The PDK used here is IHP SG13G2 with a modified .lib file: the timing, capacitance and power values were changed, while the .lef, .gds and wire RC files are unchanged. All results below are for the modified .lib, and differ from what the original PDK gives.

### src/rtl/mem_stage_if.sv
// Shared types for the memory stage and the data-bus interface it masters.
// The package lives here so it compiles ahead of both the interface and the stage.
package mem_stage_pkg;

  typedef enum logic [3:0] {
    MEM_OP_NONE = 4'd0,
    MEM_OP_LB   = 4'd1,
    MEM_OP_LBU  = 4'd2,
    MEM_OP_LH   = 4'd3,
    MEM_OP_LHU  = 4'd4,
    MEM_OP_LW   = 4'd5,
    MEM_OP_SB   = 4'd6,
    MEM_OP_SH   = 4'd7,
    MEM_OP_SW   = 4'd8
  } mem_op_t;

  typedef struct packed {
    logic [4:0]  rd_addr;
    logic [31:0] rd_data;
    mem_op_t     mem_op;
    logic [31:0] mem_data;
  } mem_params_t;

  typedef struct packed {
    logic [4:0]  rd_addr;
    logic [31:0] rd_data;
  } wb_params_t;

  typedef enum logic {
    ST_IDLE = 1'b0,
    ST_BUS  = 1'b1
  } mem_state_t;

endpackage

// Data bus. req is raised by the master and held, together with we/addr/be/wdata,
// until the slave answers with ack or err in some cycle; that cycle ends the access.
interface mem_stage_if;
  logic        req;
  logic        we;
  logic [31:0] addr;
  logic [3:0]  be;
  logic [31:0] wdata;
  logic        ack;
  logic [31:0] rdata;
  logic        err;

  modport master (
    output req, we, addr, be, wdata,
    input  ack, rdata, err
  );

  modport slave (
    input  req, we, addr, be, wdata,
    output ack, rdata, err
  );
endinterface

### src/rtl/mem_stage.sv
// Memory-access stage: issues loads/stores on the data bus, holds the MEM/WB register
// and stalls the upstream pipeline while a bus access is outstanding.
module mem_stage
  import mem_stage_pkg::*;
#(
  parameter int unsigned TIMEOUT_CYCLES = 255
) (
  input  logic               clk,
  input  logic               rst,
  input  logic               in_valid,
  input  mem_params_t        mem_params,
  output logic               stall,
  mem_stage_if.master        dbus,
  output logic               wb_valid,
  output wb_params_t         wb_params,
  output logic               exc_misaligned,
  output logic               exc_bus,
  output logic [31:0]        exc_addr,
  output mem_state_t         state_dbg
);

  localparam logic [7:0] TIMEOUT = 8'(TIMEOUT_CYCLES);

  mem_state_t  state;
  logic [7:0]  cnt_q;
  logic [31:0] ea_q;
  mem_op_t     op_q;
  logic [4:0]  rd_q;

  logic [31:0] ea;
  mem_op_t     op;
  logic        is_mem;
  logic        is_store;
  logic        misaligned;
  logic [3:0]  be_next;
  logic [31:0] wdata_next;

  logic        timed_out;
  logic        term;
  logic        bus_fail;
  logic        is_load_q;
  logic [7:0]  lane_byte;
  logic [15:0] lane_half;
  logic [31:0] load_data;

  assign state_dbg = state;
  assign ea        = mem_params.rd_data;
  assign op        = mem_params.mem_op;

  // Decode of the instruction currently sitting in EX/MEM.
  always_comb begin
    is_mem     = 1'b1;
    is_store   = 1'b0;
    misaligned = 1'b0;
    be_next    = 4'b1111;
    wdata_next = 32'h0;
    unique case (op)
      MEM_OP_NONE: is_mem = 1'b0;
      MEM_OP_LB, MEM_OP_LBU: ;
      MEM_OP_LH, MEM_OP_LHU: misaligned = ea[0];
      MEM_OP_LW: misaligned = (ea[1:0] != 2'b00);
      MEM_OP_SB: begin
        is_store   = 1'b1;
        be_next    = 4'b0001 << ea[1:0];
        wdata_next = {4{mem_params.mem_data[7:0]}};
      end
      MEM_OP_SH: begin
        is_store   = 1'b1;
        misaligned = ea[0];
        be_next    = ea[1] ? 4'b1100 : 4'b0011;
        wdata_next = {2{mem_params.mem_data[15:0]}};
      end
      MEM_OP_SW: begin
        is_store   = 1'b1;
        misaligned = (ea[1:0] != 2'b00);
        wdata_next = mem_params.mem_data;
      end
      default: is_mem = 1'b0;
    endcase
  end

  // Terminating cycle: slave answered, or the request has waited out its budget.
  // err beats ack; a timeout only counts when the slave did not ack in that cycle.
  assign timed_out = (cnt_q == TIMEOUT);
  assign term      = (state == ST_BUS) && (dbus.ack || dbus.err || timed_out);
  assign bus_fail  = dbus.err || (!dbus.ack && timed_out);

  always_comb begin
    if (state == ST_IDLE) begin
      stall = in_valid && is_mem && !misaligned;
    end else begin
      stall = !term;
    end
  end

  // Little-endian lane extraction of load data, using the latched address and op.
  always_comb begin
    unique case (ea_q[1:0])
      2'd0: lane_byte = dbus.rdata[7:0];
      2'd1: lane_byte = dbus.rdata[15:8];
      2'd2: lane_byte = dbus.rdata[23:16];
      default: lane_byte = dbus.rdata[31:24];
    endcase
    lane_half = ea_q[1] ? dbus.rdata[31:16] : dbus.rdata[15:0];
    is_load_q = 1'b1;
    load_data = dbus.rdata;
    unique case (op_q)
      MEM_OP_LB:  load_data = {{24{lane_byte[7]}}, lane_byte};
      MEM_OP_LBU: load_data = {24'h0, lane_byte};
      MEM_OP_LH:  load_data = {{16{lane_half[15]}}, lane_half};
      MEM_OP_LHU: load_data = {16'h0, lane_half};
      MEM_OP_LW:  load_data = dbus.rdata;
      default: begin
        is_load_q = 1'b0;
        load_data = 32'h0;
      end
    endcase
  end

  always_ff @(posedge clk) begin
    if (rst) begin
      state          <= ST_IDLE;
      cnt_q          <= 8'h0;
      ea_q           <= 32'h0;
      op_q           <= MEM_OP_NONE;
      rd_q           <= 5'h0;
      dbus.req       <= 1'b0;
      dbus.we        <= 1'b0;
      dbus.addr      <= 32'h0;
      dbus.be        <= 4'h0;
      dbus.wdata     <= 32'h0;
      wb_valid       <= 1'b0;
      wb_params      <= '0;
      exc_misaligned <= 1'b0;
      exc_bus        <= 1'b0;
      exc_addr       <= 32'h0;
    end else begin
      exc_misaligned <= 1'b0;
      exc_bus        <= 1'b0;
      unique case (state)
        ST_IDLE: begin
          if (!in_valid) begin
            wb_valid  <= 1'b0;
            wb_params <= '0;
          end else if (!is_mem) begin
            wb_valid          <= 1'b1;
            wb_params.rd_addr <= mem_params.rd_addr;
            wb_params.rd_data <= mem_params.rd_data;
          end else if (misaligned) begin
            wb_valid       <= 1'b1;
            wb_params      <= '0;
            exc_misaligned <= 1'b1;
            exc_addr       <= ea;
          end else begin
            wb_valid   <= 1'b0;
            state      <= ST_BUS;
            cnt_q      <= 8'h0;
            ea_q       <= ea;
            op_q       <= op;
            rd_q       <= mem_params.rd_addr;
            dbus.req   <= 1'b1;
            dbus.we    <= is_store;
            dbus.addr  <= {ea[31:2], 2'b00};
            dbus.be    <= be_next;
            dbus.wdata <= wdata_next;
          end
        end
        ST_BUS: begin
          if (term) begin
            state    <= ST_IDLE;
            dbus.req <= 1'b0;
            wb_valid <= 1'b1;
            if (bus_fail) begin
              wb_params <= '0;
              exc_bus   <= 1'b1;
              exc_addr  <= ea_q;
            end else if (is_load_q) begin
              wb_params.rd_addr <= rd_q;
              wb_params.rd_data <= load_data;
            end else begin
              wb_params <= '0;
            end
          end else begin
            cnt_q    <= cnt_q + 8'd1;
            wb_valid <= 1'b0;
          end
        end
        default: state <= ST_IDLE;
      endcase
    end
  end

endmodule

### src/flat_wrapper.sv
// flat-port wrapper written by rule: the top's interface ports become plain ports
module mem_stage_flat import mem_stage_pkg::*;
#(
  parameter int unsigned TIMEOUT_CYCLES = 255
)
  (clk, rst, in_valid, mem_params, stall, wb_valid, wb_params, exc_misaligned, exc_bus, exc_addr, state_dbg, dbus_req, dbus_we, dbus_addr, dbus_be, dbus_wdata, dbus_ack, dbus_rdata, dbus_err);
  mem_stage_if dbus_i ();
  input  logic clk;
  input  logic rst;
  input  logic in_valid;
  input  mem_params_t mem_params;
  output logic stall;
  output logic wb_valid;
  output wb_params_t wb_params;
  output logic exc_misaligned;
  output logic exc_bus;
  output logic [31:0] exc_addr;
  output mem_state_t state_dbg;
  output wire logic [$bits(dbus_i.req)-1:0] dbus_req;
  output wire logic [$bits(dbus_i.we)-1:0] dbus_we;
  output wire logic [$bits(dbus_i.addr)-1:0] dbus_addr;
  output wire logic [$bits(dbus_i.be)-1:0] dbus_be;
  output wire logic [$bits(dbus_i.wdata)-1:0] dbus_wdata;
  input wire logic [$bits(dbus_i.ack)-1:0] dbus_ack;
  input wire logic [$bits(dbus_i.rdata)-1:0] dbus_rdata;
  input wire logic [$bits(dbus_i.err)-1:0] dbus_err;
  assign dbus_req = dbus_i.req;
  assign dbus_we = dbus_i.we;
  assign dbus_addr = dbus_i.addr;
  assign dbus_be = dbus_i.be;
  assign dbus_wdata = dbus_i.wdata;
  assign dbus_i.ack = dbus_ack;
  assign dbus_i.rdata = dbus_rdata;
  assign dbus_i.err = dbus_err;
  mem_stage #(.TIMEOUT_CYCLES(TIMEOUT_CYCLES)) u_core (.clk(clk), .rst(rst), .in_valid(in_valid), .mem_params(mem_params), .stall(stall), .dbus(dbus_i), .wb_valid(wb_valid), .wb_params(wb_params), .exc_misaligned(exc_misaligned), .exc_bus(exc_bus), .exc_addr(exc_addr), .state_dbg(state_dbg));
endmodule
### config.mk
export PLATFORM = ihp-sg13g2
export DESIGN_NAME = mem_stage_flat
export DESIGN_NICKNAME = d
export VERILOG_FILES = /design/src/rtl/mem_stage_if.sv /design/src/rtl/mem_stage.sv /design/src/flat_wrapper.sv
export SDC_FILE = /design/constraint.sdc
export NUM_CORES = 1
export LEC_CHECK = 0
export BUFFER_PORTS_ARGS = -buffer_cell sg13g2_buf_2
export CAP_MARGIN = 10
export CORE_MARGIN = 18
export CORE_UTILIZATION = 25
export CTS_CLUSTER_SIZE = 7
export DETAILED_ROUTE_END_ITERATION = 8
export LIB_FILES = /design/modified/sg13g2_stdcell_typ_1p20V_25C.lib
export PLACE_DENSITY = 0.52
export SKIP_LAST_GASP = 1
export SLEW_MARGIN = 20
export SYNTH_ARGS = -nofsm -noshare
export SYNTH_HDL_FRONTEND = slang
export SYNTH_SLANG_ARGS = --single-unit
### constraint.sdc
create_clock -name clk -period 2.2 [get_ports clk]
set_clock_uncertainty 0.05 [all_clocks]
set_input_delay 0.11 -clock clk [delete_from_list [all_inputs] [get_ports clk]]
set_output_delay 0.11 -clock clk [all_outputs]
set_load 0.005 [all_outputs]
### ihp-sg13g2_excerpts/config.mk
# Excerpt of ihp-sg13g2/config.mk
# A value set with ?= is a default, which the design's own settings replace.
export DONT_USE_CELLS += \
sg13g2_lgcp_1 \
sg13g2_sighold \
sg13g2_slgcp_1 \
sg13g2_dfrbp_2
export CORE_MARGIN ?= 17.5
export PLACE_DENSITY ?= 0.65
export MIN_ROUTING_LAYER    ?= Metal2
export MAX_ROUTING_LAYER    ?= Metal5
### ihp-sg13g2_excerpts/tech.lef
# Excerpt of ihp-sg13g2/lef/sg13g2_tech.lef
LAYER Metal2
  TYPE ROUTING ;
  DIRECTION VERTICAL ;
  PITCH 0.48 ;
  WIDTH 0.20 ;
END Metal2
LAYER Metal3
  TYPE ROUTING ;
  DIRECTION HORIZONTAL ;
  PITCH 0.42 ;
  WIDTH 0.20 ;
END Metal3
LAYER Metal4
  TYPE ROUTING ;
  DIRECTION VERTICAL ;
  PITCH 0.48 ;
  WIDTH 0.20 ;
END Metal4
LAYER Metal5
  TYPE ROUTING ;
  DIRECTION HORIZONTAL ;
  PITCH 0.42 ;
  WIDTH 0.20 ;
END Metal5
# Excerpt of ihp-sg13g2/lef/sg13g2_stdcell.lef
SITE CoreSite
  CLASS CORE ;
  SIZE 0.48 BY 3.78 ;
END CoreSite
### ihp-sg13g2_excerpts/setRC.tcl
# Excerpt of ihp-sg13g2/setRC.tcl
# kohm/um and pF/um, for estimates until the routed wires are extracted.
set_layer_rc -layer Metal2 -resistance 2.53519E-03 -capacitance 1.69121E-04
set_layer_rc -layer Metal3 -resistance 1.54329E-03 -capacitance 1.82832E-04
set_layer_rc -layer Metal4 -resistance 6.31424E-04 -capacitance 1.66454E-04
set_layer_rc -layer Metal5 -resistance 6.84051E-04 -capacitance 8.57431E-05
set_wire_rc -signal -resistance 2.07259E-03 -capacitance 1.73072E-04
set_wire_rc -clock -resistance 2.48603E-03 -capacitance 1.44812E-04
### ihp-sg13g2_excerpts/modified/cells.lib
/* modified .lib (not the original values) */
/* An excerpt, not the whole library; the values are the modified ones that the flow read. Cells:
   for some kinds of gate, the type with the most total area after synthesis of the first run. It
   also covers part of the worst setup path after synthesis of the first run. Some of that path's
   arcs have their delay table, with only the index points near the path's slews and loads. Of an
   arc's conditions, only those that set its delay on the path are kept. Further tables are
   examples, with their first few index points only. Everything else is left out. */
/* /design/modified/sg13g2_stdcell_typ_1p20V_25C.lib (modified) */
library (sg13g2_stdcell_typ_1p20V_25C) {
  delay_model : table_lookup;
  capacitive_load_unit (1,pf);
  leakage_power_unit : "1pW";
  time_unit : "1ns";
  voltage_unit : "1V";
  nom_voltage : 1.2;
  power_lut_template (POWER_7x7ds1) {
    variable_1 : input_transition_time;
    variable_2 : total_output_net_capacitance;
  }
  lu_table_template (TIMING_DELAY_7x7ds1) {
    variable_1 : input_net_transition;
    variable_2 : total_output_net_capacitance;
  }
  power_lut_template (passive_POWER_7x1ds1) {
    variable_1 : input_transition_time;
  }
  cell (sg13g2_a21oi_2) {
    area : 14.5152;
    pin (Y) {
      direction : "output";
      function : "!((A1*A2)+B1)";
      timing () {
        related_pin : "B1";
        timing_sense : negative_unate;
        timing_type : combinational;
        when : "(A1 * !A2)";
        cell_rise (TIMING_DELAY_7x7ds1) {
          index_1 ("0.0186, 0.0966, 0.174");
          index_2 ("0.001, 0.0468");
          values ( \
            "0.0695446, 0.306553", \
            "0.114274, 0.367511", \
            "0.140422, 0.42616" \
          );
        }
      }
    }
    pin (A1) {
      direction : "input";
      capacitance : 0.00621995;
    }
    pin (A2) {
      direction : "input";
      capacitance : 0.0065059;
    }
    pin (B1) {
      direction : "input";
      capacitance : 0.00603492;
    }
  }
  cell (sg13g2_a221oi_1) {
    area : 14.5152;
    cell_leakage_power : 126.285;
    pin (Y) {
      direction : "output";
      function : "!((A1*A2)+(B1*B2)+C1)";
      internal_power () {
        related_pin : "C1";
        rise_power (POWER_7x7ds1) {
          index_1 ("0.0186, 0.0966");
          index_2 ("0.001, 0.0234, 0.039");
          values ( \
            "0.00508405, 0.00551032, 0.00551174", \
            "0.00488859, 0.0051843, 0.00523148" \
          );
        }
      }
    }
    pin (A1) {
      direction : "input";
      capacitance : 0.00317421;
    }
    pin (A2) {
      direction : "input";
      capacitance : 0.00321264;
    }
    pin (B1) {
      direction : "input";
      capacitance : 0.00312925;
    }
    pin (B2) {
      direction : "input";
      capacitance : 0.00323203;
    }
    pin (C1) {
      direction : "input";
      capacitance : 0.00305581;
    }
  }
  cell (sg13g2_and2_1) {
    area : 9.072;
    cell_leakage_power : 118.345;
    pin (X) {
      direction : "output";
      function : "(A*B)";
      timing () {
        related_pin : "A";
        timing_sense : positive_unate;
        timing_type : combinational;
        cell_rise (TIMING_DELAY_7x7ds1) {
          index_1 ("0.0186, 0.0966, 0.174");
          index_2 ("0.001, 0.0234, 0.039");
          values ( \
            "0.0848608, 0.172905, 0.228845", \
            "0.126064, 0.215354, 0.271196", \
            "0.153102, 0.24345, 0.299581" \
          );
        }
      }
    }
    pin (A) {
      direction : "input";
      capacitance : 0.00236458;
    }
    pin (B) {
      direction : "input";
      capacitance : 0.00235859;
    }
  }
  cell (sg13g2_buf_1) {
    area : 7.2576;
    cell_leakage_power : 102.595;
    pin (X) {
      direction : "output";
      function : "A";
    }
    pin (A) {
      direction : "input";
      capacitance : 0.00181071;
    }
  }
  cell (sg13g2_buf_4) {
    area : 14.5152;
    pin (X) {
      direction : "output";
      function : "A";
      timing () {
        related_pin : "A";
        timing_sense : positive_unate;
        timing_type : combinational;
        cell_rise (TIMING_DELAY_7x7ds1) {
          index_1 ("0.0186, 0.0966, 0.174");
          index_2 ("0.001, 0.0936");
          values ( \
            "0.0758231, 0.156725", \
            "0.120441, 0.202609", \
            "0.152014, 0.236827" \
          );
        }
      }
    }
    pin (A) {
      direction : "input";
      capacitance : 0.00296172;
    }
  }
  cell (sg13g2_dfrbpq_1) {
    area : 48.9888;
    cell_leakage_power : 433.939;
    pin (Q) {
      direction : "output";
      function : "IQ";
      timing () {
        related_pin : "CLK";
        timing_sense : non_unate;
        timing_type : rising_edge;
        cell_rise (TIMING_DELAY_7x7ds1) {
          index_1 ("0.0186, 0.0966, 0.174");
          index_2 ("0.001, 0.0234");
          values ( \
            "0.186011, 0.263652", \
            "0.230721, 0.309045", \
            "0.261267, 0.339448" \
          );
        }
      }
    }
    pin (CLK) {
      direction : "input";
      capacitance : 0.00238192;
      internal_power () {
        rise_power (passive_POWER_7x1ds1) {
          index_1 ("0.0186, 0.0966, 0.174");
          values ( \
            "0.0160179, 0.0154577, 0.015496" \
          );
        }
      }
    }
    pin (D) {
      direction : "input";
      capacitance : 0.00122087;
    }
    pin (RESET_B) {
      direction : "input";
      capacitance : 0.00437453;
    }
    ff (IQ,IQN) {
      clear : "RESET_B'";
      clocked_on : "CLK";
      next_state : "D";
    }
  }
  cell (sg13g2_inv_1) {
    area : 5.4432;
    cell_leakage_power : 62.3732;
    pin (Y) {
      direction : "output";
      function : "!(A)";
    }
    pin (A) {
      direction : "input";
      capacitance : 0.00240866;
    }
  }
  cell (sg13g2_inv_4) {
    area : 10.8864;
    pin (Y) {
      direction : "output";
      function : "!(A)";
      timing () {
        related_pin : "A";
        timing_sense : negative_unate;
        timing_type : combinational;
        cell_fall (TIMING_DELAY_7x7ds1) {
          index_1 ("0.0966, 0.174, 0.3294");
          index_2 ("0.001, 0.0936");
          values ( \
            "0.0450922, 0.165925", \
            "0.0563068, 0.213794", \
            "0.0702953, 0.285462" \
          );
        }
      }
    }
    pin (A) {
      direction : "input";
      capacitance : 0.00942572;
    }
  }
  cell (sg13g2_mux2_1) {
    area : 18.144;
    cell_leakage_power : 184.754;
    pin (X) {
      direction : "output";
      function : "(!S*A0)+(S*A1)";
      timing () {
        related_pin : "A0";
        timing_sense : positive_unate;
        timing_type : combinational;
        cell_rise (TIMING_DELAY_7x7ds1) {
          index_1 ("0.0186, 0.0966");
          index_2 ("0.001, 0.0234");
          values ( \
            "0.0894269, 0.169364", \
            "0.129626, 0.209939" \
          );
        }
      }
    }
    pin (A0) {
      direction : "input";
      capacitance : 0.00230786;
    }
    pin (A1) {
      direction : "input";
      capacitance : 0.00239423;
    }
    pin (S) {
      direction : "input";
      capacitance : 0.00419176;
    }
  }
  cell (sg13g2_nand2_1) {
    area : 7.2576;
    cell_leakage_power : 51.1847;
    pin (Y) {
      direction : "output";
      function : "!(A*B)";
      internal_power () {
        related_pin : "B";
        rise_power (POWER_7x7ds1) {
          index_1 ("0.0186, 0.0966");
          index_2 ("0.001, 0.0234, 0.039");
          values ( \
            "0.00375957, 0.00404393, 0.00399636", \
            "0.00346555, 0.00378157, 0.00379158" \
          );
        }
      }
    }
    pin (A) {
      direction : "input";
      capacitance : 0.00274163;
    }
    pin (B) {
      direction : "input";
      capacitance : 0.00282921;
    }
  }
  cell (sg13g2_nand4_1) {
    area : 10.8864;
    pin (Y) {
      direction : "output";
      function : "!(A*B*C*D)";
      timing () {
        related_pin : "B";
        timing_sense : negative_unate;
        timing_type : combinational;
        cell_fall (TIMING_DELAY_7x7ds1) {
          index_1 ("0.0186, 0.0966");
          index_2 ("0.001, 0.0234");
          values ( \
            "0.0833311, 0.291562", \
            "0.113612, 0.329033" \
          );
        }
      }
    }
    pin (A) {
      direction : "input";
      capacitance : 0.00272748;
    }
    pin (B) {
      direction : "input";
      capacitance : 0.00285982;
    }
    pin (C) {
      direction : "input";
      capacitance : 0.00287762;
    }
    pin (D) {
      direction : "input";
      capacitance : 0.00284937;
    }
  }
  cell (sg13g2_nor2_2) {
    area : 10.8864;
    pin (Y) {
      direction : "output";
      function : "!(A+B)";
      timing () {
        related_pin : "B";
        timing_sense : negative_unate;
        timing_type : combinational;
        cell_fall (TIMING_DELAY_7x7ds1) {
          index_1 ("0.174, 0.3294");
          index_2 ("0.001, 0.0234");
          values ( \
            "0.0539258, 0.125279", \
            "0.0672416, 0.166893" \
          );
        }
      }
    }
    pin (A) {
      direction : "input";
      capacitance : 0.00562922;
    }
    pin (B) {
      direction : "input";
      capacitance : 0.00543619;
    }
  }
  cell (sg13g2_nor3_1) {
    area : 9.072;
    cell_leakage_power : 106.494;
    pin (Y) {
      direction : "output";
      function : "!(A+B+C)";
    }
    pin (A) {
      direction : "input";
      capacitance : 0.00292065;
    }
    pin (B) {
      direction : "input";
      capacitance : 0.00293159;
    }
    pin (C) {
      direction : "input";
      capacitance : 0.0028118;
    }
  }
  cell (sg13g2_o21ai_1) {
    area : 9.072;
    cell_leakage_power : 77.2504;
    pin (Y) {
      direction : "output";
      function : "!((A1+A2)*B1)";
      timing () {
        related_pin : "A1";
        timing_sense : negative_unate;
        timing_type : combinational;
        cell_rise (TIMING_DELAY_7x7ds1) {
          index_1 ("0.0186, 0.0966");
          index_2 ("0.001, 0.0234, 0.039");
          values ( \
            "0.13502, 0.451727, 0.668588", \
            "0.192604, 0.517185, 0.734617" \
          );
        }
      }
    }
    pin (A1) {
      direction : "input";
      capacitance : 0.00370871;
    }
    pin (A2) {
      direction : "input";
      capacitance : 0.00367466;
    }
    pin (B1) {
      direction : "input";
      capacitance : 0.00353059;
    }
  }
  cell (sg13g2_or3_1) {
    area : 12.7008;
    cell_leakage_power : 76.8115;
    pin (X) {
      direction : "output";
      function : "(A+B+C)";
      timing () {
        related_pin : "A";
        timing_sense : positive_unate;
        timing_type : combinational;
        cell_rise (TIMING_DELAY_7x7ds1) {
          index_1 ("0.0186, 0.0966");
          index_2 ("0.001, 0.0234");
          values ( \
            "0.0748854, 0.153349", \
            "0.122313, 0.201233" \
          );
        }
      }
    }
    pin (A) {
      direction : "input";
      capacitance : 0.00267206;
    }
    pin (B) {
      direction : "input";
      capacitance : 0.00260346;
    }
    pin (C) {
      direction : "input";
      capacitance : 0.00247517;
    }
  }
  cell (sg13g2_tiehi) {
    area : 7.2576;
    cell_leakage_power : 36.5816;
    pin (L_HI) {
      direction : "output";
      function : "1";
    }
  }
  cell (sg13g2_xnor2_1) {
    area : 14.5152;
    cell_leakage_power : 239.563;
    pin (Y) {
      direction : "output";
      function : "!(A^B)";
      timing () {
        related_pin : "A";
        timing_sense : non_unate;
        timing_type : combinational;
        cell_rise (TIMING_DELAY_7x7ds1) {
          index_1 ("0.0186, 0.0966, 0.174");
          index_2 ("0.001, 0.0234, 0.039");
          values ( \
            "0.083226, 0.285215, 0.422811", \
            "0.125365, 0.334432, 0.472585", \
            "0.151542, 0.376942, 0.516288" \
          );
        }
      }
    }
    pin (A) {
      direction : "input";
      capacitance : 0.0053407;
    }
    pin (B) {
      direction : "input";
      capacitance : 0.00483389;
    }
  }
}
# results with the modified .lib
# After elaboration in Yosys (flattened, before gate mapping)
# Index checks and enable logic that the tools add are counted.
[totals]
regBits = 190
out_inout_bits = 144
inputBits = 110
wordCells = 116
[classes]
reduce_logical = 24
shifts = 1
bitwise_logic = 5
n_eq_ne = 24
muxes = 45
add_sub_neg = 1
[ops]
columns = ["op", "count"]
rows = [
  ["37-bit 2-to-1 mux", 6],
  ["32-bit 2-to-1 mux", 5],
  ["32-bit case mux with 5 select lines", 1],
  ["32-bit case mux with 3 select lines", 1],
  ["37-bit case mux with 2 select lines", 1],
  ["32-bit case mux with 2 select lines", 1],
  ["8-bit 2-to-1 mux", 4],
  ["4-bit by 3-bit == test with 1-bit output (second input constant)", 6],
  ["8-bit case mux with 3 select lines", 1],
  ["1-bit 2-to-1 mux", 17],
  ["4-bit by 2-bit == test with 1-bit output (second input constant)", 4],
  ["16-bit 2-to-1 mux", 1],
  ["8-bit case mux with 2 select lines", 1],
  ["4-bit AND reduction", 3],
  ["2-bit != test (second input constant)", 5],
  ["3-bit OR reduction", 3],
  ["8-bit by 1-bit adder with 8-bit output (second input constant)", 1],
  ["4-bit by 1-bit == test with 1-bit output (second input constant)", 2],
  ["8-bit == test (second input constant)", 1],
  ["1-bit case mux with 2 select lines", 4],
  ["4-bit case mux with 2 select lines", 1],
  ["8-bit OR reduction", 1],
  ["1-bit inverter", 5],
  ["5-bit AND reduction", 1],
  ["other kinds (16)", 24],
]

# Longest topological paths before layout
# Gate-level depths: netlist of the first run.
[logic_depth]
word_depth = 7
ltp_mapped = 12
depth_no_buf = 7

# Least setup slack after synthesis of the first run
# OpenSTA, ideal clock, no wires.
[synth_timing]
kind = "flip-flop to flip-flop"
start = "register u_core.cnt_q[1]"
end = "register, netlist name u_core.wb_params[3]"
n_path_buf = 4
setup_time_ns = 0.193
slack_ns = 0.356
required_ns = 1.957
arrival_ns = 1.602
path_stages_with_launch = 11
period_less_slack_ns = 1.844
path_cell_list = "dfrbpq_1 -> buf_4 -> nand4_1 -> buf_4 -> o21ai_1 -> nor2_2 -> a21oi_2 -> inv_4 -> buf_8 -> buf_16 -> a221oi_1"
[synth_between]
elab_chain_cells = 6
word_cells_on_any_way = 10
cone_classes = "2 x eq/ne; 3 x mux; 5 x reduce/logical"
[synth_lines]
columns = ["element", "line_no", "source"]
rows = [
  ["start: declaration", "mem_stage.sv:25", "logic [7:0] cnt_q;"],
  ["start signal: assignment", "mem_stage.sv:184", "cnt_q <= cnt_q + 8'd1;"],
  ["8-bit == test *", "mem_stage.sv:84", "assign timed_out = (cnt_q == TIMEOUT);"],
  ["1-bit logical AND", "mem_stage.sv:86", "assign bus_fail = dbus.err || (!dbus.ack && timed_out);"],
  ["1-bit logical OR", "mem_stage.sv:86", ""],
  ["37-bit 2-to-1 mux", "mem_stage.sv:173", "if (bus_fail) begin"],
  ["37-bit 2-to-1 mux", "mem_stage.sv:169", "if (term) begin"],
  ["37-bit case mux with 2 select lines", "mem_stage.sv:140", "unique case (state)"],
]
# Mark *: on every way between the ends. The rest lies on a longest branch, timed or not. The select of a mux whose other input is x is not followed.
# A chain may end at the register's enable or synchronous reset.

# Worst setup path after layout of the first run
[layout_timing]
start = "register u_core.cnt_q[4]"
end = "register, netlist name u_core.wb_params[28]"
[layout_between]
elab_chain_cells = 6
word_cells_on_any_way = 10
cone_classes = "2 x eq/ne; 3 x mux; 5 x reduce/logical"
[layout_lines]
columns = ["element", "line_no"]
rows = [
  ["8-bit == test *", "mem_stage.sv:84"],
  ["1-bit logical AND", "mem_stage.sv:86"],
  ["1-bit logical OR", "mem_stage.sv:86"],
  ["37-bit 2-to-1 mux", "mem_stage.sv:173"],
  ["37-bit 2-to-1 mux", "mem_stage.sv:169"],
  ["37-bit case mux with 2 select lines", "mem_stage.sv:140"],
]
# Marks and branches as above.

# Cells and area after synthesis of the first run, for the excerpt's cell types
[synth_cells_by_type]
columns = ["cell", "count", "area_um2"]
rows = [
  ["dfrbpq_1", 160, 7838.2],
  ["a221oi_1", 105, 1524.1],
  ["nand2_1", 141, 1023.3],
  ["nor3_1", 94, 852.8],
  ["buf_1", 105, 762.0],
  ["o21ai_1", 40, 362.9],
  ["inv_1", 28, 152.4],
  ["mux2_1", 8, 145.2],
  ["buf_4", 6, 87.1],
  ["and2_1", 9, 81.6],
  ["nand4_1", 6, 65.3],
  ["a21oi_2", 3, 43.5],
  ["xnor2_1", 2, 29.0],
  ["or3_1", 2, 25.4],
  ["inv_4", 1, 10.9],
  ["nor2_2", 1, 10.9],
  ["tiehi", 1, 7.3],
  ["types not in the excerpt (19)", 302, 2697.9],
  ["all cells", 1014, 15719.9],
]

# Cell delays on the worst setup path before layout of the first run
# OpenSTA, ideal clock, no wires.
[synth_path_start]
kind = "flip-flop to flip-flop"
launch_clock_arrival_ns = 0.0000
[synth_path_arcs]
columns = ["cell", "arc", "edges", "in_slew_ns", "fanout", "load_pF", "cell_delay_ns", "t_out_ns"]
rows = [
  ["dfrbpq_1", "CLK -> Q", "rise -> rise", 0.0000, 1, 0.0031, 0.1826, 0.1826],
  ["buf_4", "A -> X", "rise -> rise", 0.0300, 6, 0.0179, 0.0972, 0.2797],
  ["nand4_1", "B -> Y", "rise -> fall", 0.0382, 1, 0.0028, 0.1081, 0.3879],
  ["buf_4", "A -> X", "fall -> fall", 0.0859, 5, 0.0137, 0.1109, 0.4987],
  ["o21ai_1", "A1 -> Y", "fall -> rise", 0.0298, 3, 0.0114, 0.2910, 0.7897],
  ["nor2_2", "B -> Y", "rise -> fall", 0.3190, 5, 0.0170, 0.1363, 0.9260],
  ["a21oi_2", "B1 -> Y", "fall -> rise", 0.1003, 2, 0.0166, 0.2021, 1.1282],
  ["inv_4", "A -> Y", "rise -> fall", 0.1798, 3, 0.0124, 0.0765, 1.2047],
  ["buf_8", "A -> X", "fall -> fall", 0.0563, 10, 0.0432, 0.1027, 1.3074],
  ["buf_16", "A -> X", "fall -> fall", 0.0350, 10, 0.0331, 0.0820, 1.3894],
  ["a221oi_1", "A2 -> Y", "fall -> rise", 0.0243, 1, 0.0012, 0.2123, 1.6017],
]
[synth_path_end]
arrival_ns = 1.6017
required_ns = 1.9574
slack_ns = 0.3557

# results with the modified .lib
==> results of run 1 <==
-- worst reg2reg max path: stages, from the launching register on --
cell	delay, ns
dfrbpq_1	0.23
nand4_1	0.19
o21ai_1	0.28
buf_2	0.15
nor2_2	0.04
a21oi_2	0.18
inv_4	0.12
buf_2	0.16
buf_2	0.16
a221oi_1	0.24
nor3_1	0.11
-- where the power goes --
group          internal (mW)  switching [mW]  total, mW
clock network           3.79           0.890       4.68
registers               6.06          0.0727       6.14
logic                  0.639           0.489       1.13
total                   10.5            1.45       11.9
-- cell type report --
cell class / count / area, um^2 / area share [%]
Inverter: 29 / 163 / 0.767
Clock buffer: 49 / 1500 / 7.06
Timing Repair Buffer: 444 / 4080 / 19.2
Multi-Input combinational cell: 684 / 6520 / 30.6
Tie cell: 162 / 1180 / 5.52
Sequential cell: 160 / 7840 / 36.8
-- cells in the final DEF, fill, tap and decap left out, types with 46 or more instances in the layout --
master,synthesis,routed
buf_1,105,125
nand2_1,141,141
tiehi,1,160
nor3_1,94,93
a21oi_1,64,64
nor2_1,112,112
buf_2,23,280
nor2b_1,46,46
a221oi_1,105,105
dfrbpq_1,160,160
-- layer usage --
layer   routed length [um]  vias up  global-route usage [%]
Metal5                   0        -                       0
Metal1                   -     4506                       -
Metal2               24400     3927                    17.7
Metal3               22100      145                    12.7
Metal4                 729        0                  0.0314
-- sequential cells by signal (all words and copies together) (netlist names), 4 cells and up --
| name | count |
|---|---|
| u_core.exc_addr | 32 |
| u_core.cnt_q | 8 |
| u_core.rd_q | 5 |
| u_core.wb_params | 37 |
| u_core.op_q | 4 |
| u_core.dbus.wdata | 32 |
| u_core.ea_q | 32 |
| u_core.dbus.be | 4 |
-- what timing repair did --
item / CTS / global route
endpoints found under the hold margin: 42 / 0
hold buffers: 39 / 0
endpoints found under the setup margin: 0 / 48
resized for setup: 0 / 9
setup buffers: 0 / 5
-- worst paths after layout --
check | cells after the start | to | start
min | 3 | u_core.op_q[0]$_SDFFE_PP0P_ | mem_params[32]
max | 10 | u_core.wb_params[28]$_SDFFE_PP0P_ | u_core.cnt_q[4]$_SDFFE_PP0P_
min reg2reg | 2 | u_core.wb_params[10]$_SDFFE_PP0P_ | u_core.wb_params[10]$_SDFFE_PP0P_
max reg2reg | 10 | u_core.wb_params[28]$_SDFFE_PP0P_ | u_core.cnt_q[4]$_SDFFE_PP0P_
-- kinds of logic after synthesis --
group	Yosys count	synth area share, %
other	2	0.0923
muxes	8	0.923
and+or+nand+nor	457	23.9
xor gates and xnor gates	2	0.185
AOI/OAI and AO/OA	217	16.4
DFF	160	49.9
buffers and inverters	168	8.66
-- per-stage QoR --
step           setup WS, ns  hold WS, ns  std cells  instance area, um^2  setup TNS (ns)
2_1_floorplan         0.356        0.215       1174                16900               0
3_3_place_gp         0.0154        0.286       1435                19100               0
3_5_place_dp        -0.0546        0.292       1435                19100          -0.172
4_1_cts              0.0255       0.0140       1523                21200               0
5_1_grt             -0.0123       0.0221       1528                21300         -0.0123
6_report              0.139       0.0331       1528                21300               0
==> results by group, run 1 <==
Setup path
  – Crit-path slowest cell: o21ai_1
  – Critical Path Sink Type: register
  – Critical setup path kind: reg -> reg
  – Critical Path RT: 2.37 ns
  – Critical path data arrival time: 2.23 ns
  – Crit-path cells: nand4_1 > o21ai_1 > buf_2 > nor2_2 > a21oi_2 > inv_4 > buf_2 > buf_2 > a221oi_1 > nor3_1
  – CP peak stage delay: 0.28 ns
  – CP Buf/Inv Count: 4
  – FF-to-FF setup slack: 0.14 ns
  – Crit path max-delay family: compound AO/OA/AOI/OAI gates
  – Critical Path Most Common Cell: buf_2
  – Startpoint Class: register
  – Critical path fanouts, max: 8

Yosys
  – Synth top area cells: dfrbpq_1, a221oi_1, nand2_1
  – Synth top area share: 49.9%
  – Synth cell types: 36
  – Post-synth top area cell: dfrbpq_1
  – Synth Flop Type: dfrbpq_1
  – Sequential element share of the synthesized area: 49.9%
  – Post-synthesis instance area: 15700 um^2
  – Syn Inst Count: 1014
  – Commonest cells in the netlist: dfrbpq_1, nand2_1, nor2_1, a221oi_1, buf_1
  – Synth Area per Inst: 15.5 um^2
  – Ys Warns: 1
  – Count leader, synth: dfrbpq_1
  – Count of state elements after synthesis: 160

Timing
  – Worst-Margin Slew: 0.663 ns
  – Fin. Hold Viols: 0
  – Fin crit period: 2.06 ns
  – Max-slew violation count: 0
  – Slew headroom: 73.6%
  – Pins over their fanout limit: 1
  – Max Fclk: 485 MHz
  – Number of setup violations in the final report: 0
  – RSZ-0062 raised after global routing: true
  – Tcrit/Tclk final: 93.7%

Floorplan
  – Io pins: 254
  – Initial Utilization: 25.2%
  – Core Region: 62400 um^2
  – Row count: 66
  – Total die area: 82200 um^2
  – Die Y: 287 um
  – Tap Count: 0
  – Chip Width: 287 um

Power and ir drop
  – Pwr Total: 11.9 mW
  – VDD IR max: 7010 uV
  – Cell Pwr Density: 561 nW/um^2
  – LEAKAGE: 1760 nW

Clock network
  – CTS buffer count: 49
  – CTS Sinks: 160
  – Clock Path Buffers: 3
  – Htree depth: 5
  – CTS tree: built
  – Reg clk slew, reported paths: 0.03 ns
  – Root Driver: buf_8
  – Worst-Skew Late Latency: 0.38 ns

Drt
  – DRT antenna net count: 0
  – Via density: 5.61
  – Via count: 8578
  – Routed wire length per instance: 31.0 um
  – # DRC: 0
  – Total wire length: 47300 um
  – DRT Pass-1 Iters: 4
  – Initial DRC Count: 406

Status
  – Failing checks: max-fanout violations
  – Status: complete, but fails checks

Global routing
  – GR Overflow Total: 0
  – Largest net degree at the start of global routing: 17
  – Total GRT Usage: 7.47%
  – Initial antenna violation count: 0
  – Number of global-route vias before repair: 9019
  – First-pass GRT wire length: 68500 um

Final layout
  – Share of layout cells above drive strength 1: 22.1%
  – Filler cells: 4131
  – Finished Core Util: 34.1%
  – Ant diodes: 0
  – Area Overhead vs Synth: 35.4%
  – Net count, final: 1640

Run
  – Max-cap violations: 0

Worst hold path
  – HP Class: in -> reg

Placed design
  – Detail Placement HPWL: 39100 um
  – Final GP Congestion: 0.581
  – Port bufs: 251
No activity file was read; power rests on OpenSTA's default activity.
==> inputs of run 2 (changes only) <==
Settings changed: PLACE_DENSITY 0.52 to unset.
# results with the modified .lib
==> results by group, run 2 (same netlist as run 1, synthesis figures left out) <==
Drt
  – Total wire length: 48400 um
  – Via density: 5.78
  – DRT Pass-1 Iters: 6
  – Routed wire length per instance: 31.8 um
  – DRT antenna net count: 0
  – Via count: 8821
  – Initial DRC Count: 537
  – # DRC: 0

Final layout
  – Area Overhead vs Synth: 35.6%
  – Net count, final: 1637
  – Share of layout cells above drive strength 1: 22.6%
  – Filler cells: 4131
  – Most frequent cells in the layout: buf_2, dfrbpq_1, tiehi
  – Ant diodes: 0
  – Commonest non-fill, non-tap cell in the layout: buf_2
  – Biggest register: u_core.wb_params
  – Max reg flops: 37

Floorplan
  – Tap Count: 0
  – Chip Width: 287 um
  – Total die area: 82200 um^2
  – Initial Utilization: 25.2%
  – Die Y: 287 um
  – Io pins: 254
  – Core Region: 62400 um^2
  – Row count: 66

Global routing
  – First-pass GRT wire length: 69400 um
  – Total GRT Usage: 7.64%
  – GR Overflow Total: 0
  – Number of global-route vias before repair: 8952
  – Largest net degree at the start of global routing: 17
  – Initial antenna violation count: 0

Timing
  – Slew headroom: 72.9%
  – RSZ-0062 raised after global routing: true
  – Fin crit period: 2.14 ns
  – Worst-Margin Slew: 0.679 ns
  – Pins over their fanout limit: 1
  – Number of setup violations in the final report: 0
  – Max-slew violation count: 0
  – Fin. Hold Viols: 0
  – Slack of the critical path: 0.0576 ns
  – Max Fclk: 467 MHz
  – Tcrit/Tclk final: 97.4%

Power and ir drop
  – LEAKAGE: 1760 nW
  – Pwr Total: 12.0 mW
  – Cell Pwr Density: 561 nW/um^2
  – VDD IR max: 6960 uV

Setup path
  – CP peak stage delay: 0.40 ns
  – Critical path fanouts, max: 8
  – Crit-path slowest cell: dlygate4sd3_1
  – Crit-path cells: dlygate4sd3_1 > buf_2 > and3_1 > a21o_1 > a221oi_1 > buf_2 > buf_2 > nand2_1 > buf_4 > buf_2 > buf_1 > a221oi_1 > nor3_1
  – R2R cell count: 9
  – Critical setup path kind: in -> reg
  – Critical Path RT: 2.37 ns
  – Critical Path Most Common Cell: buf_2
  – Critical path data arrival time: 2.31 ns
  – Startpoint Class: primary input
  – Critical Path Sink Type: register

Clock network
  – Htree depth: 5
  – Root Driver: buf_8
  – Worst-Skew Late Latency: 0.38 ns
  – CTS buffer count: 49
  – Clock Path Buffers: 3
  – CTS tree: built
  – Reg clk slew, reported paths: 0.03 ns
  – CTS Sinks: 160

Status
  – Status: complete, but fails checks
  – Failing checks: max-fanout violations

Placed design
  – Setup WS pre-CTS: -0.0306 ns
  – Port bufs: 251
  – Final GP Congestion: 0.597
  – Detail Placement HPWL: 39900 um

Worst hold path
  – HP Class: in -> reg
  – Hold Path Stages: 3

Run
  – Max-cap violations: 0
run 2: area by class of cell:
class	instances	area [um^2]	share of cell area, %
Tie cell	162	1180	5.52
Timing Repair Buffer	441	4100	19.2
Sequential cell	160	7840	36.8
Multi-Input combinational cell	684	6530	30.6
Inverter	29	163	0.766
Clock buffer	49	1500	7.06
run 2: per-stage QoR:
step                      cell area [um^2]  util (%)  hold WS [ns]  cells  TNS, ns
after CTS                            21200      34.0       0.00122   1522        0
after detailed placement             19000      30.5         0.307   1432   -0.191
after floorplan                      16900         -         0.215   1174        0
after global routing                 21300      34.2       0.00576   1525   -0.306
final                                21300      34.2        0.0207   1525        0
after global placement               19000      30.5         0.300   1432   -0.136
run 2: metal layers:
metal	vias to the layer above	global-route usage (%)	wire length [um]
Metal2	4063	18.0	24200
Metal4	4	0.0105	1380
Metal5	-	0	54
Metal3	242	13.0	22800
Metal1	4512	-	-
run 2: where the power goes:
group,internal (mW),switching (mW)
Clock,3.79,0.882
Combinational,0.646,0.500
Sequential,6.06,0.0765
Total,10.5,1.46
run 2: worst paths after layout:
kind                                              to  slack [ns]                        startpoint
setup / recovery  u_core.dbus.wdata[16]$_SDFFE_PP0P_        0.06                    mem_params[33]
hold / removal           u_core.op_q[0]$_SDFFE_PP0P_        0.02                    mem_params[32]
setup reg to reg    u_core.exc_addr[14]$_SDFFE_PP0P_        0.08      u_core.cnt_q[2]$_SDFFE_PP0P_
hold reg to reg     u_core.wb_params[9]$_SDFFE_PP0P_        0.31  u_core.wb_params[9]$_SDFFE_PP0P_
run 2: repair_timing:
item | 4_1_cts | 5_1_grt
resized for setup | 1 | 23
pin swaps | 1 | 9
endpoints found under the hold margin | 40 | 0
setup endpoints to repair | 6 | 93
hold buffers | 40 | 0
setup buffers | 1 | 3
run 2: critical path, delay by kind of cell:
| kind | cells | cell delay (ns) |
|---|---|---|
| buffers and inverters | 7 | 1.18 |
| AOI/OAI and AO/OA | 3 | 0.67 |
| and+or+nand+nor | 3 | 0.34 |
